**src/rtl/mac_result_drain_if.sv**
```systemverilog
// Snapshot/drain handshake bundle for mac_result_drain.
// slave = drain block, master = snapshot source plus result consumer.
interface mac_result_drain_if #(
  parameter int NUM_MACS = 4,
  parameter int ACC_W    = 26,
  parameter int OUT_W    = 8,
  parameter int SHIFT_W  = 5
);
  localparam int IDX_W = $clog2(NUM_MACS);

  logic                      cap_valid;
  logic                      cap_ready;
  logic [NUM_MACS*ACC_W-1:0] acc_in;
  logic [SHIFT_W-1:0]        shift;
  logic                      out_valid;
  logic                      out_ready;
  logic signed [OUT_W-1:0]   out_data;
  logic [IDX_W-1:0]          out_index;
  logic                      out_sat;
  logic                      out_last;

  modport slave (
    input  cap_valid, acc_in, shift, out_ready,
    output cap_ready, out_valid, out_data,
    output out_index, out_sat, out_last
  );

  modport master (
    output cap_valid, acc_in, shift, out_ready,
    input  cap_ready, out_valid, out_data,
    input  out_index, out_sat, out_last
  );
endinterface

```
**src/rtl/mac_result_drain.sv**
```systemverilog
// Snapshots MAC accumulators, requantizes to int8 with
// round-half-up shift and saturation, streams them out.
module mac_result_drain #(
  parameter int NUM_MACS = 4,
  parameter int ACC_W    = 26,
  parameter int OUT_W    = 8,
  parameter int SHIFT_W  = 5
) (
  input logic              clk,
  input logic              reset,
  mac_result_drain_if.slave bus
);
  localparam int IDX_W = $clog2(NUM_MACS);
  localparam logic [IDX_W-1:0] LAST = IDX_W'(NUM_MACS - 1);

  localparam logic signed [ACC_W:0] RMAX =
    {{(ACC_W+1-OUT_W){1'b0}}, 1'b0, {(OUT_W-1){1'b1}}};
  localparam logic signed [ACC_W:0] RMIN =
    {{(ACC_W+1-OUT_W){1'b1}}, 1'b1, {(OUT_W-1){1'b0}}};

  typedef enum logic {IDLE, DRAIN} state_t;

  state_t             state_q, state_d;
  logic [ACC_W-1:0]   buf_q [NUM_MACS];
  logic [SHIFT_W-1:0] shift_q;
  logic [IDX_W-1:0]   idx_q, idx_d;
  logic               load;
  logic               cap_ready;
  logic               out_valid;
  logic               last;

  assign last = (idx_q == LAST);

  always_comb begin
    state_d   = state_q;
    idx_d     = idx_q;
    load      = 1'b0;
    cap_ready = 1'b0;
    out_valid = 1'b0;
    unique case (state_q)
      IDLE: begin
        cap_ready = 1'b1;
        if (bus.cap_valid) begin
          load    = 1'b1;
          idx_d   = '0;
          state_d = DRAIN;
        end
      end
      DRAIN: begin
        out_valid = 1'b1;
        cap_ready = last && bus.out_ready;
        if (bus.out_ready) begin
          if (!last) begin
            idx_d = idx_q + 1'b1;
          end else begin
            idx_d = '0;
            if (bus.cap_valid) load = 1'b1;
            else state_d = IDLE;
          end
        end
      end
      default: state_d = IDLE;
    endcase
  end

  always_ff @(posedge clk or posedge reset) begin
    if (reset) begin
      state_q <= IDLE;
      idx_q   <= '0;
      shift_q <= '0;
      for (int i = 0; i < NUM_MACS; i++) buf_q[i] <= '0;
    end else begin
      state_q <= state_d;
      idx_q   <= idx_d;
      if (load) begin
        shift_q <= bus.shift;
        for (int i = 0; i < NUM_MACS; i++)
          buf_q[i] <= bus.acc_in[i*ACC_W +: ACC_W];
      end
    end
  end

  // Rounding add is one bit wider than the accumulator so it cannot wrap.
  logic signed [ACC_W:0]   ax, rnd, r;
  logic signed [OUT_W-1:0] data;
  logic                    sat;
  int                      s;

  always_comb begin
    s   = (int'(shift_q) > ACC_W - 1) ? ACC_W - 1 : int'(shift_q);
    ax  = {buf_q[idx_q][ACC_W-1], buf_q[idx_q]};
    rnd = (s == 0) ? '0 : (ACC_W+1)'(1) << (s - 1);
    r   = (ax + rnd) >>> s;
    sat = 1'b0;
    data = r[OUT_W-1:0];
    if (r > RMAX) begin
      sat  = 1'b1;
      data = RMAX[OUT_W-1:0];
    end else if (r < RMIN) begin
      sat  = 1'b1;
      data = RMIN[OUT_W-1:0];
    end
  end

  assign bus.cap_ready = cap_ready;
  assign bus.out_valid = out_valid;
  assign bus.out_data  = data;
  assign bus.out_index = idx_q;
  assign bus.out_sat   = sat;
  assign bus.out_last  = last;
endmodule
```
**src/flat_wrapper.sv**
```systemverilog
// flat-port wrapper written by rule: the top's interface ports become plain ports
module mac_result_drain_flat 
#(
  parameter int NUM_MACS = 4,
  parameter int ACC_W    = 26,
  parameter int OUT_W    = 8,
  parameter int SHIFT_W  = 5
)
  (clk, reset, bus_cap_valid, bus_acc_in, bus_shift, bus_out_ready, bus_cap_ready, bus_out_valid, bus_out_data, bus_out_index, bus_out_sat, bus_out_last);
  mac_result_drain_if #(.NUM_MACS(NUM_MACS), .ACC_W(ACC_W), .OUT_W(OUT_W), .SHIFT_W(SHIFT_W)) bus_i ();
  input logic clk;
  input logic reset;
  input wire logic [$bits(bus_i.cap_valid)-1:0] bus_cap_valid;
  input wire logic [$bits(bus_i.acc_in)-1:0] bus_acc_in;
  input wire logic [$bits(bus_i.shift)-1:0] bus_shift;
  input wire logic [$bits(bus_i.out_ready)-1:0] bus_out_ready;
  output wire logic [$bits(bus_i.cap_ready)-1:0] bus_cap_ready;
  output wire logic [$bits(bus_i.out_valid)-1:0] bus_out_valid;
  output wire logic [$bits(bus_i.out_data)-1:0] bus_out_data;
  output wire logic [$bits(bus_i.out_index)-1:0] bus_out_index;
  output wire logic [$bits(bus_i.out_sat)-1:0] bus_out_sat;
  output wire logic [$bits(bus_i.out_last)-1:0] bus_out_last;
  assign bus_i.cap_valid = bus_cap_valid;
  assign bus_i.acc_in = bus_acc_in;
  assign bus_i.shift = bus_shift;
  assign bus_i.out_ready = bus_out_ready;
  assign bus_cap_ready = bus_i.cap_ready;
  assign bus_out_valid = bus_i.out_valid;
  assign bus_out_data = bus_i.out_data;
  assign bus_out_index = bus_i.out_index;
  assign bus_out_sat = bus_i.out_sat;
  assign bus_out_last = bus_i.out_last;
  mac_result_drain #(.NUM_MACS(NUM_MACS), .ACC_W(ACC_W), .OUT_W(OUT_W), .SHIFT_W(SHIFT_W)) u_core (.clk(clk), .reset(reset), .bus(bus_i));
endmodule
```
**config.mk**
```make
export PLATFORM = asap7
export DESIGN_NAME = mac_result_drain_flat
export DESIGN_NICKNAME = d
export VERILOG_FILES = /design/src/rtl/mac_result_drain_if.sv /design/src/rtl/mac_result_drain.sv /design/src/flat_wrapper.sv
export SDC_FILE = /design/constraint.sdc
export NUM_CORES = 1
export LEC_CHECK = 0
export BUFFER_PORTS_ARGS = -buffer_cell BUFx2_ASAP7_75t_R
export CAP_MARGIN = 20
export CORE_MARGIN = 2.5
export CORE_UTILIZATION = 50
export CORNER = BC
export DETAILED_ROUTE_END_ITERATION = 8
export HOLD_SLACK_MARGIN = 10.0
export PLACE_DENSITY_LB_ADDON = 0.1
export SYNTH_ARGS = -nofsm -noshare
export SYNTH_HDL_FRONTEND = slang
export SYNTH_SLANG_ARGS = --single-unit
```
**constraint.sdc**
```tcl
# times in ps, capacitances in fF
create_clock -name clk -period 930 [get_ports clk]
set_clock_uncertainty 15 [all_clocks]
set_input_delay 279 -clock clk [delete_from_list [all_inputs] [get_ports clk]]
set_output_delay 279 -clock clk [all_outputs]
set_load 5 [all_outputs]
```
==> results of run 1 <==
==> worst min-delay path: cells and delay by family, from the launching register on <==
family           cells  cell delay [ps]
flip-flops           1               44
AO/OA/AOI/OAI        1               12
AND/OR/NAND/NOR      1                7
==> cell type report <==
type / count / area (um^2)
fill: 1849 / 147.5
multi-input combinational: 1049 / 115.3
sequential: 112 / 42.46
timing repair buffer: 160 / 12.33
tie: 112 / 4.899
tap: 134 / 3.907
inverter: 53 / 2.391
clock inverter: 7 / 1.458
clock buffer: 9 / 0.9185
==> flip-flops by register name, summed over array words and instances (netlist names) <==
| name | flops |
|---|---|
| u_core.shift_q | 5 |
| u_core.buf_q | 104 |
| u_core.state_q | 1 |
| u_core.bus.out_index | 2 |
==> cells by family (layout without fill, tap and decap cells) <==
group / after synthesis / after routing / synth area share, %
simple gates: 565 / 565 / 31.86
flops: 112 / 112 / 25.20
buf+inv: 150 / 229 / 6.394
fa+ha+maj: 3 / 3 / 0.2769
compound gates: 455 / 455 / 33.76
other cells: 1 / 112 / 0.02596
xor+xnor: 26 / 26 / 2.483
==> worst min-delay path by stage <==
stage / slack [ps] / cells past startpoint / startpoint / end
global placement: 32 / 2 / u_core.buf_q[58] / u_core.buf_q[58]
global route: 35 / 2 / u_core.buf_q[58] / u_core.buf_q[58]
CTS: 33 / 2 / u_core.buf_q[58] / u_core.buf_q[58]
detailed placement: 32 / 2 / u_core.buf_q[58] / u_core.buf_q[58]
floorplan: 31 / 2 / u_core.buf_q[37] / u_core.buf_q[37]
finish: 33 / 2 / u_core.buf_q[58] / u_core.buf_q[58]
==> synth_stat cells (27+ instances only) <==
cell / instances
OA211x2: 64
NAND2x1: 192
OR4x1: 27
AND4x1: 36
OA21x2: 163
OR2x2: 30
AND2x2: 89
AO21x1: 51
OR3x1: 45
OAI21x1: 36
DFFASRHQNx1: 112
NOR2x1: 28
INVx1: 51
AND3x1: 55
BUFx2: 69
==> metrics by stage <==
step / utilization (%) / TNS, ps
floorplan: - / 0
global placement: 54.44 / 0
detailed placement: 54.44 / 0
CTS: 55.21 / 0
global route: 55.45 / -2.846
finish: 55.45 / 0
==> metal layers <==
metal / up-vias / share of wire [%] / GRT usage (%)
M1: 5078 / - / -
M2: 7528 / 38 / 21.56
M3: 833 / 49 / 18.88
M4: 123 / 9.9 / 2.638
M5: 8 / 3.7 / 2.488
M6: 2 / 0 / 0
M7: - / 0 / 0
==> timing repair <==
item	in CTS	in global routing
resized for setup	0	2
pin swaps	0	1
setup buffers	2	8
endpoints found under the setup margin	7	8
==> metrics, run 1 <==
Mapped Cells around 1300; Hold Path Class flop to flop; post-synthesis sequential area ratio between 20% and 30%; average vias per placed instance slightly above 8; I/O Pins about 130; Final setup violation count 0; Placed Area roughly 180 um^2; WP data required 636 ps; Core Footprint between 300 and 400 um^2; area share of the largest cell type after synthesis between 20 and 30%; full die area approximately 550 um^2; Post-DRT Antenna Nets 0; final worst setup slack 11.78 ps; WHS between 30 and 40 ps; CTS tree built; Worst R2R Path Depth 7; first-pass GRT wire length about 6500 um; status finished clean; Total GRT Usage 9.396%; most common cell after layout, fill and taps aside NAND2x1; Critical Path AT around 620 ps; syn_area_per_cell roughly 0.13 um^2; DRT Pass-1 Iters 4; RR Startpoint u_core.bus.out_index[1]; DRC errors left 0; yosys warns 1; Critical Path Sink bus_out_data[2]; DP Wirelength ~3500 um; Wirelength per Cell approximately 2.7 um; Worst setup SP type flop; diode count 0; Die Wd between 20 and 25 um; hold_buf cts 0; Fmax 1089 MHz; total CTS buffers 9; # nets final 1611; crit end category primary output; GPL Wtd Cong 0.6477; Initial Utilization between 50% and 60%; via count 13570; prevailing post-synth register cell DFFASRHQNx1; M2 WL ~1600 um; H-tree Lvls 3; Worst path slowest cell DFFASRHQNx1; largest net degree at the start of global routing 73; Critical Path Stages 18; synthesized area 168.5 um^2; share of cells above drive strength 1 between 40% and 50%; WP buf/inv 4; crit path kind flop to primary output; #FFs+latches synth ~110; Unique masters post-synth 50; most frequent cells in the layout NAND2x1 (192), OA21x2 (163), BUFx2 (126); Final Instance Area around 180 um^2; clock latency on the worst-skew pair roughly 54 ps; std cell rows 67; reg2reg end u_core.buf_q[18]; Hold Fails Final Rpt 0; Worst Setup SP u_core.shift_q[2]; total wire length around 4400 um; Worst-path clk slew between 20 and 30 ps; Async SR Flop Fraction 100.0%; FF-to-FF setup slack ~520 ps; Area Overhead vs Synth 8.973%; max-cap check violation count 0; vias in the first global route about 12000; CP cell instances BUFx3 > INVx1 > BUFx3 > AND3x1 > AND3x1 > XOR2x2 > AO31x2 > AO22x2 > OR5x1 > OA211x2 > OA222x2 > NAND3x1 > OA31x2 > AND5x1 > AND4x1 > AO21x2 > OA31x2 > BUFx2; clk sink count between 100 and 150; headroom to the max-slew limit around 37%; Die Y between 20 and 25 um; Slew Viols, Final 0; Top delay family on crit path compound AO/OA/AOI/OAI gates; Place WS a little under 60 ps; worst-margin pin slew 201.9 ps; worst-case clock buffer depth 2; M4 wire length approximately 430 um; Buffers on Ports between 100 and 150; largest cells by area after synthesis DFFASRHQNx1 (25%), NAND2x1 (10%), OA21x2 (9.9%), AND2x2 (4.6%), OA211x2 (4.4%); GR Overflow Total 0; initial DRC count approximately 470; Root Driver BUFx4; ratio of final minimum period to clock period a little over nine tenths; cell taking the most area after synthesis DFFASRHQNx1; Layout Cells excl Fill 1636; Max stage delay on crit path approximately 63 ps; minimum clock period 918.2 ps; M3 wire len around 2100 um; Post-Place Cells between 1500 and 2000; CP Max Fanout 22
Power of run 1 is not shown: default switching activity piles up to over one toggle a cycle in this logic, so the estimate is an artifact.
==> run 2, diff against run 1 <==
--- a/config.mk
+++ b/config.mk
@@ -7,12 +7,14 @@
 export LEC_CHECK = 0
 export BUFFER_PORTS_ARGS = -buffer_cell BUFx2_ASAP7_75t_R
 export CAP_MARGIN = 20
-export CORE_MARGIN = 2.5
+export CORE_MARGIN = 1
 export CORE_UTILIZATION = 50
 export CORNER = BC
 export DETAILED_ROUTE_END_ITERATION = 8
 export HOLD_SLACK_MARGIN = 10.0
 export PLACE_DENSITY_LB_ADDON = 0.1
+export SETUP_SLACK_MARGIN = 2.0
 export SYNTH_ARGS = -nofsm -noshare
 export SYNTH_HDL_FRONTEND = slang
 export SYNTH_SLANG_ARGS = --single-unit
+export TNS_END_PERCENT = 5
==> run 2 against run 1 <==
  * Critical path depth is 1 higher
  * Via count is 0.24% higher
  * Non-clock buffer count is 4 lower
  * Critical path type unchanged
  * First-iteration DRC count is 13% lower
  * Cell area is 0.23% lower
  * Largest cell class unchanged
  * Final cell count is 0.24% lower
==> metrics, run 2 (synthesis results as in run 1) <==
clock latency on the worst-skew pair ~53 ps; crit end category primary output; Max stage delay on crit path 60 ps; CP most frequent cell AND4x1; reg2reg end u_core.buf_q[22]; final core utilization 55.32%; Worst setup SP type flop; status finished clean; crit path kind flop to primary output; full die area roughly 410 um^2; Worst R2R Path Depth 6; GR Overflow Total 0; ratio of final minimum period to clock period a little under 100%; RR Startpoint u_core.bus.out_index[0]; Wirelength per Cell between 2 and 3 um; Worst-path clk slew 25 ps; GPL Wtd Cong between 0.6 and 0.7; largest net degree at the start of global routing 67; Fmax 1097 MHz; RSZ-0062 raised after global routing no; std cell rows 67; M4 wire length between 300 and 400 um; WP buf/inv 3; Hold Path Class flop to flop; number of fill cells around 1900; WP data required between 600 and 700 ps; Area Overhead vs Synth 8.722%; Die Wd 20.36 um; DRC errors left 0; Top delay family on crit path compound AO/OA/AOI/OAI gates; M3 wire len between 2000 and 2500 um; max reg flops around 100; first-pass GRT wire length 6373 um; worst-case clock buffer depth 2; Critical Path Stages 19; most frequent cells in the layout NAND2x1 (192), OA21x2 (163), BUFx2 (126); diode count 0; Total GRT Usage about an eighth; # nets final roughly 1600; vias in the first global route 11990; DP Wirelength approximately 3200 um; share of cells above drive strength 1 between 40 and 50%; Post-DRT Antenna Nets 0; worst hold path depth 2; hold path endpoint u_core.buf_q[58]; average vias per placed instance between 8 and 9; max-cap check violation count 0; Critical Path AT between 600 and 700 ps; Hold Fails Final Rpt 0; headroom to the max-slew limit around a quarter; total CTS buffers 9; I/O Pins ~130; Buffers on Ports ~130; worst-margin pin slew approximately 240 ps; total wire length ~4100 um; FF-to-FF setup slack roughly 600 ps; Root Driver BUFx4; Fin Setup TNS 0 ps; via count ~14000; Top reg by flops u_core.buf_q; Die Y around 20 um; Initial Utilization between 50 and 60%; DRT Pass-1 Iters 4; Slew Viols, Final 0; CP Max Fanout 11; Worst path slowest cell DFFASRHQNx1; Core Footprint 331.2 um^2; initial DRC count roughly 400; minimum clock period 911.3 ps; clk sink count ~110; min-delay src u_core.buf_q[58]; CP cell instances BUFx3 > INVx1 > AND3x1 > NAND2x1 > FAx1 > OA22x2 > OA33x2 > AND4x1 > OA211x2 > OA21x2 > OR3x1 > AND4x1 > OA211x2 > OA31x2 > AND5x1 > AND4x1 > AO21x2 > OA31x2 > BUFx2; H-tree Lvls 3; Final setup violation count 0; M2 WL approximately 1600 um; most common cell after layout, fill and taps aside NAND2x1; CTS tree built
## run 2: cell types whose count changed in the layout (fill, tap and decap cells not counted), moves of 2 or more
cell and delta:
INVx5 -3, INVx4 +2, BUFx3 -6, INVx3 +2, BUFx6f +2
## run 2: metrics by stage
stage	area [um^2]	setup WS, ps	hold slack, ps	std cells
global route	183.2	3.274	34.96	1632
finish	183.2	18.72	33.05	1632
CTS	182.7	17.15	33.02	1628
detailed placement	180.5	79.91	31.88	1612
floorplan	173.4	102.5	30.75	1423
global placement	180.5	82.45	32.06	1612
## run 2: how the worst max path moves through the flow
stage,start,end
after floorplan,u_core.bus.out_index[0],bus_out_sat
after global placement,u_core.bus.out_index[1],bus_out_sat
after detailed placement,u_core.bus.out_index[1],bus_out_data[5]
after CTS,u_core.bus.out_index[1],bus_out_data[5]
after global routing,u_core.shift_q[0],bus_out_data[4]
final,u_core.shift_q[0],bus_out_data[2]
## run 2: worst reg2reg max path, stage delays in order, from the launching register on
cell and delay, ps:
DFFASRHQNx1 52, BUFx6f 25, OR3x1 34, AO21x2 56
BUFx3 75, NAND2x1 53, OA21x2 19
## run 2: area by class of cell
| cell class | instances | area (um^2) | share of cell area (%) |
|---|---|---|---|
| tie cells | 112 | 4.899 | 2.674 |
| flip-flops and latches | 112 | 42.46 | 23.18 |
| inverters | 53 | 2.377 | 1.297 |
| clock inverters | 7 | 1.283 | 0.7004 |
| multi-input cells | 1049 | 115.3 | 62.91 |
| well taps | 134 | 3.907 | 2.133 |
| clock buffers | 9 | 0.9185 | 0.5014 |
| repair buffers | 156 | 12.10 | 6.606 |
## run 2: routing by layer
metal | track usage (%) | up-vias | share of wire, %
M1 | - | 5068 | -
M2 | 28.75 | 7558 | 38
M3 | 24.96 | 880 | 50
M4 | 1.959 | 98 | 9.1
M5 | 2.607 | 0 | 2.8
M6 | 0 | 0 | 0
M7 | 0 | - | 0
## run 2: what timing repair did
action,4_1_cts,5_1_grt
resized for setup,0,1
setup endpoints to repair,0,8
setup buffers,0,4
hold buffers,0,0
Power of run 2 is left out for the same reason.
==> run 3, diff against run 2 <==
--- a/config.mk
+++ b/config.mk
@@ -13,6 +13,7 @@
 export DETAILED_ROUTE_END_ITERATION = 8
 export HOLD_SLACK_MARGIN = 10.0
 export PLACE_DENSITY_LB_ADDON = 0.1
+export RECOVER_POWER = 25
 export SETUP_SLACK_MARGIN = 2.0
 export SYNTH_ARGS = -nofsm -noshare
 export SYNTH_HDL_FRONTEND = slang
==> run 3 against run 2 <==
  * The run now ends with max-capacitance violations, max-slew violations unresolved
  * Fmax unchanged
  * Die area unchanged
  * Via count unchanged
  * Routed wire length unchanged
  * Critical path depth unchanged
  * Count of clock-buffer cells in the layout unchanged
  * Core utilization about the same
  * Critical path type unchanged
  * Highest routed layer unchanged
==> metrics, run 3 (synthesis results as in run 1) <==
number of fill cells 1853; largest net degree at the start of global routing 67; M4 wire length approximately 380 um; Initial Utilization between 50% and 60%; hold path endpoint u_core.buf_q[58]; DP Wirelength approximately 3200 um; total CTS buffers 9; M3 wire len ~2100 um; RR Startpoint u_core.bus.out_index[0]; Fmax 1097 MHz; minimum clock period about 910 ps; Total GRT Usage between 10% and 20%; crit end category primary output; Hold Fails Final Rpt 0; Worst setup SP type flop; DRC errors left 0; Layout Cells excl Fill around 1600; H-tree Lvls 3; Core Footprint around 330 um^2; initial DRC count 410; most common cell after layout, fill and taps aside NAND2x1; CTS tree built; Top delay family on crit path compound AO/OA/AOI/OAI gates; diode count 0; clock latency on the worst-skew pair 53 ps; max reg flops 104; hold_buf cts 0; vias in the first global route approximately 12000; DRT Pass-1 Iters 4; reg2reg end u_core.buf_q[22]; worst hold path depth 2; via count 13600; Worst R2R Path Depth 6; I/O Pins around 130; Critical Path AT roughly 620 ps; share of cells above drive strength 1 between 40% and 50%; worst-case clock buffer depth 2; CP Max Fanout 11; Worst path slowest cell DFFASRHQNx1; GPL Wtd Cong 0.6259; CP cell instances BUFx3 > INVx1 > AND3x1 > NAND2x1 > FAx1 > OA22x2 > OA33x2 > AND4x1 > OA211x2 > OA21x2 > OR3x1 > AND4x1 > OA211x2 > OA31x2 > AND5x1 > AND4x1 > AO21x2 > OA31x2 > BUFx2; Worst-path clk slew 25 ps; total wire length about 4100 um; WP buf/inv 3; std cell rows 67; Post-Place Cells approximately 1600; clk sink count 112; Final setup violation count 0; Max stage delay on crit path about 60 ps; RSZ-0062 raised after global routing no; Root Driver BUFx4; Worst Setup SP u_core.shift_q[0]; first-pass GRT wire length between 6000 and 7000 um; CP most frequent cell AND4x1; M2 WL around 1600 um; Die Wd just over 20 um; Die Y around 20 um; # nets final roughly 1600; Slew Viols, Final between 60 and 70; worst-margin pin slew ~430 ps; status finished, violations left; average vias per placed instance around 8.3; Post-DRT Antenna Nets 0; Hold Path Class flop to flop; Wirelength per Cell ~2.5 um; GR Overflow Total 0; headroom to the max-slew limit -34.40%; full die area 414.4 um^2; Buffers on Ports 126; Area Overhead vs Synth 8.713%; crit path kind flop to primary output; WP data required 636 ps; min-delay src u_core.buf_q[58]; FF-to-FF setup slack 588 ps; Fin Setup TNS 0 ps; Top reg by flops u_core.buf_q; max-cap check violation count 1; most frequent cells in the layout NAND2x1 (192), OA21x2 (163), BUFx2 (126); ratio of final minimum period to clock period roughly 98%; failing checks max-capacitance violations, max-slew violations
## run 3: cell types whose count changed in the layout (fill, tap and decap cells not counted)
| cell | previous run | this run |
|---|---|---|
| INVx1 | 50 | 51 |
| INVx2 | 2 | 1 |
## run 3: layer usage
layer,vias to the layer above,part of all wire (%),GRT usage (%)
M7,-,0,0
M3,880,50,24.96
M2,7558,38,28.75
M5,0,2.8,2.607
M6,0,0,0
M1,5068,-,-
M4,98,9.1,1.959
## run 3: worst max path at each step
stage | to | slack (ps) | cells past startpoint
floorplan | bus_out_sat | 103 | 21
global placement | bus_out_sat | 82 | 17
detailed placement | bus_out_data[5] | 80 | 17
CTS | bus_out_data[5] | 17 | 17
global route | bus_out_data[4] | 3 | 19
finish | bus_out_data[2] | 19 | 19
## run 3: layout make-up
| type | count | area, um^2 | area share [%] |
|---|---|---|---|
| tie | 112 | 4.899 | 2.674 |
| clock inverter | 7 | 1.283 | 0.7004 |
| inverter | 53 | 2.362 | 1.289 |
| timing repair buffer | 156 | 12.10 | 6.606 |
| clock buffer | 9 | 0.9185 | 0.5014 |
| sequential | 112 | 42.46 | 23.18 |
| multi-input combinational | 1049 | 115.3 | 62.92 |
| tap | 134 | 3.907 | 2.133 |
## run 3: timing repair
action                     CTS  global route
resized for setup            0             1
setup buffers                0             4
setup endpoints to repair    0             8
## run 3: through the flow
step	utilization, %	cell area [um^2]	worst slack, ps	hold slack (ps)
2_1_floorplan	-	173.4	102.5	30.75
3_3_place_gp	54.51	180.5	82.45	32.06
3_5_place_dp	54.51	180.5	79.91	31.88
4_1_cts	55.18	182.7	17.15	33.02
5_1_grt	55.32	183.2	3.274	34.96
6_report	55.32	183.2	18.72	33.05
## run 3: worst min-delay path, delay by kind of cell, from the launching register on
| family | cells | cell delay (ps) |
|---|---|---|
| simple gates | 1 | 7 |
| compound gates | 1 | 12 |
| flops | 1 | 44 |
Power of run 3 is left out for the same reason.
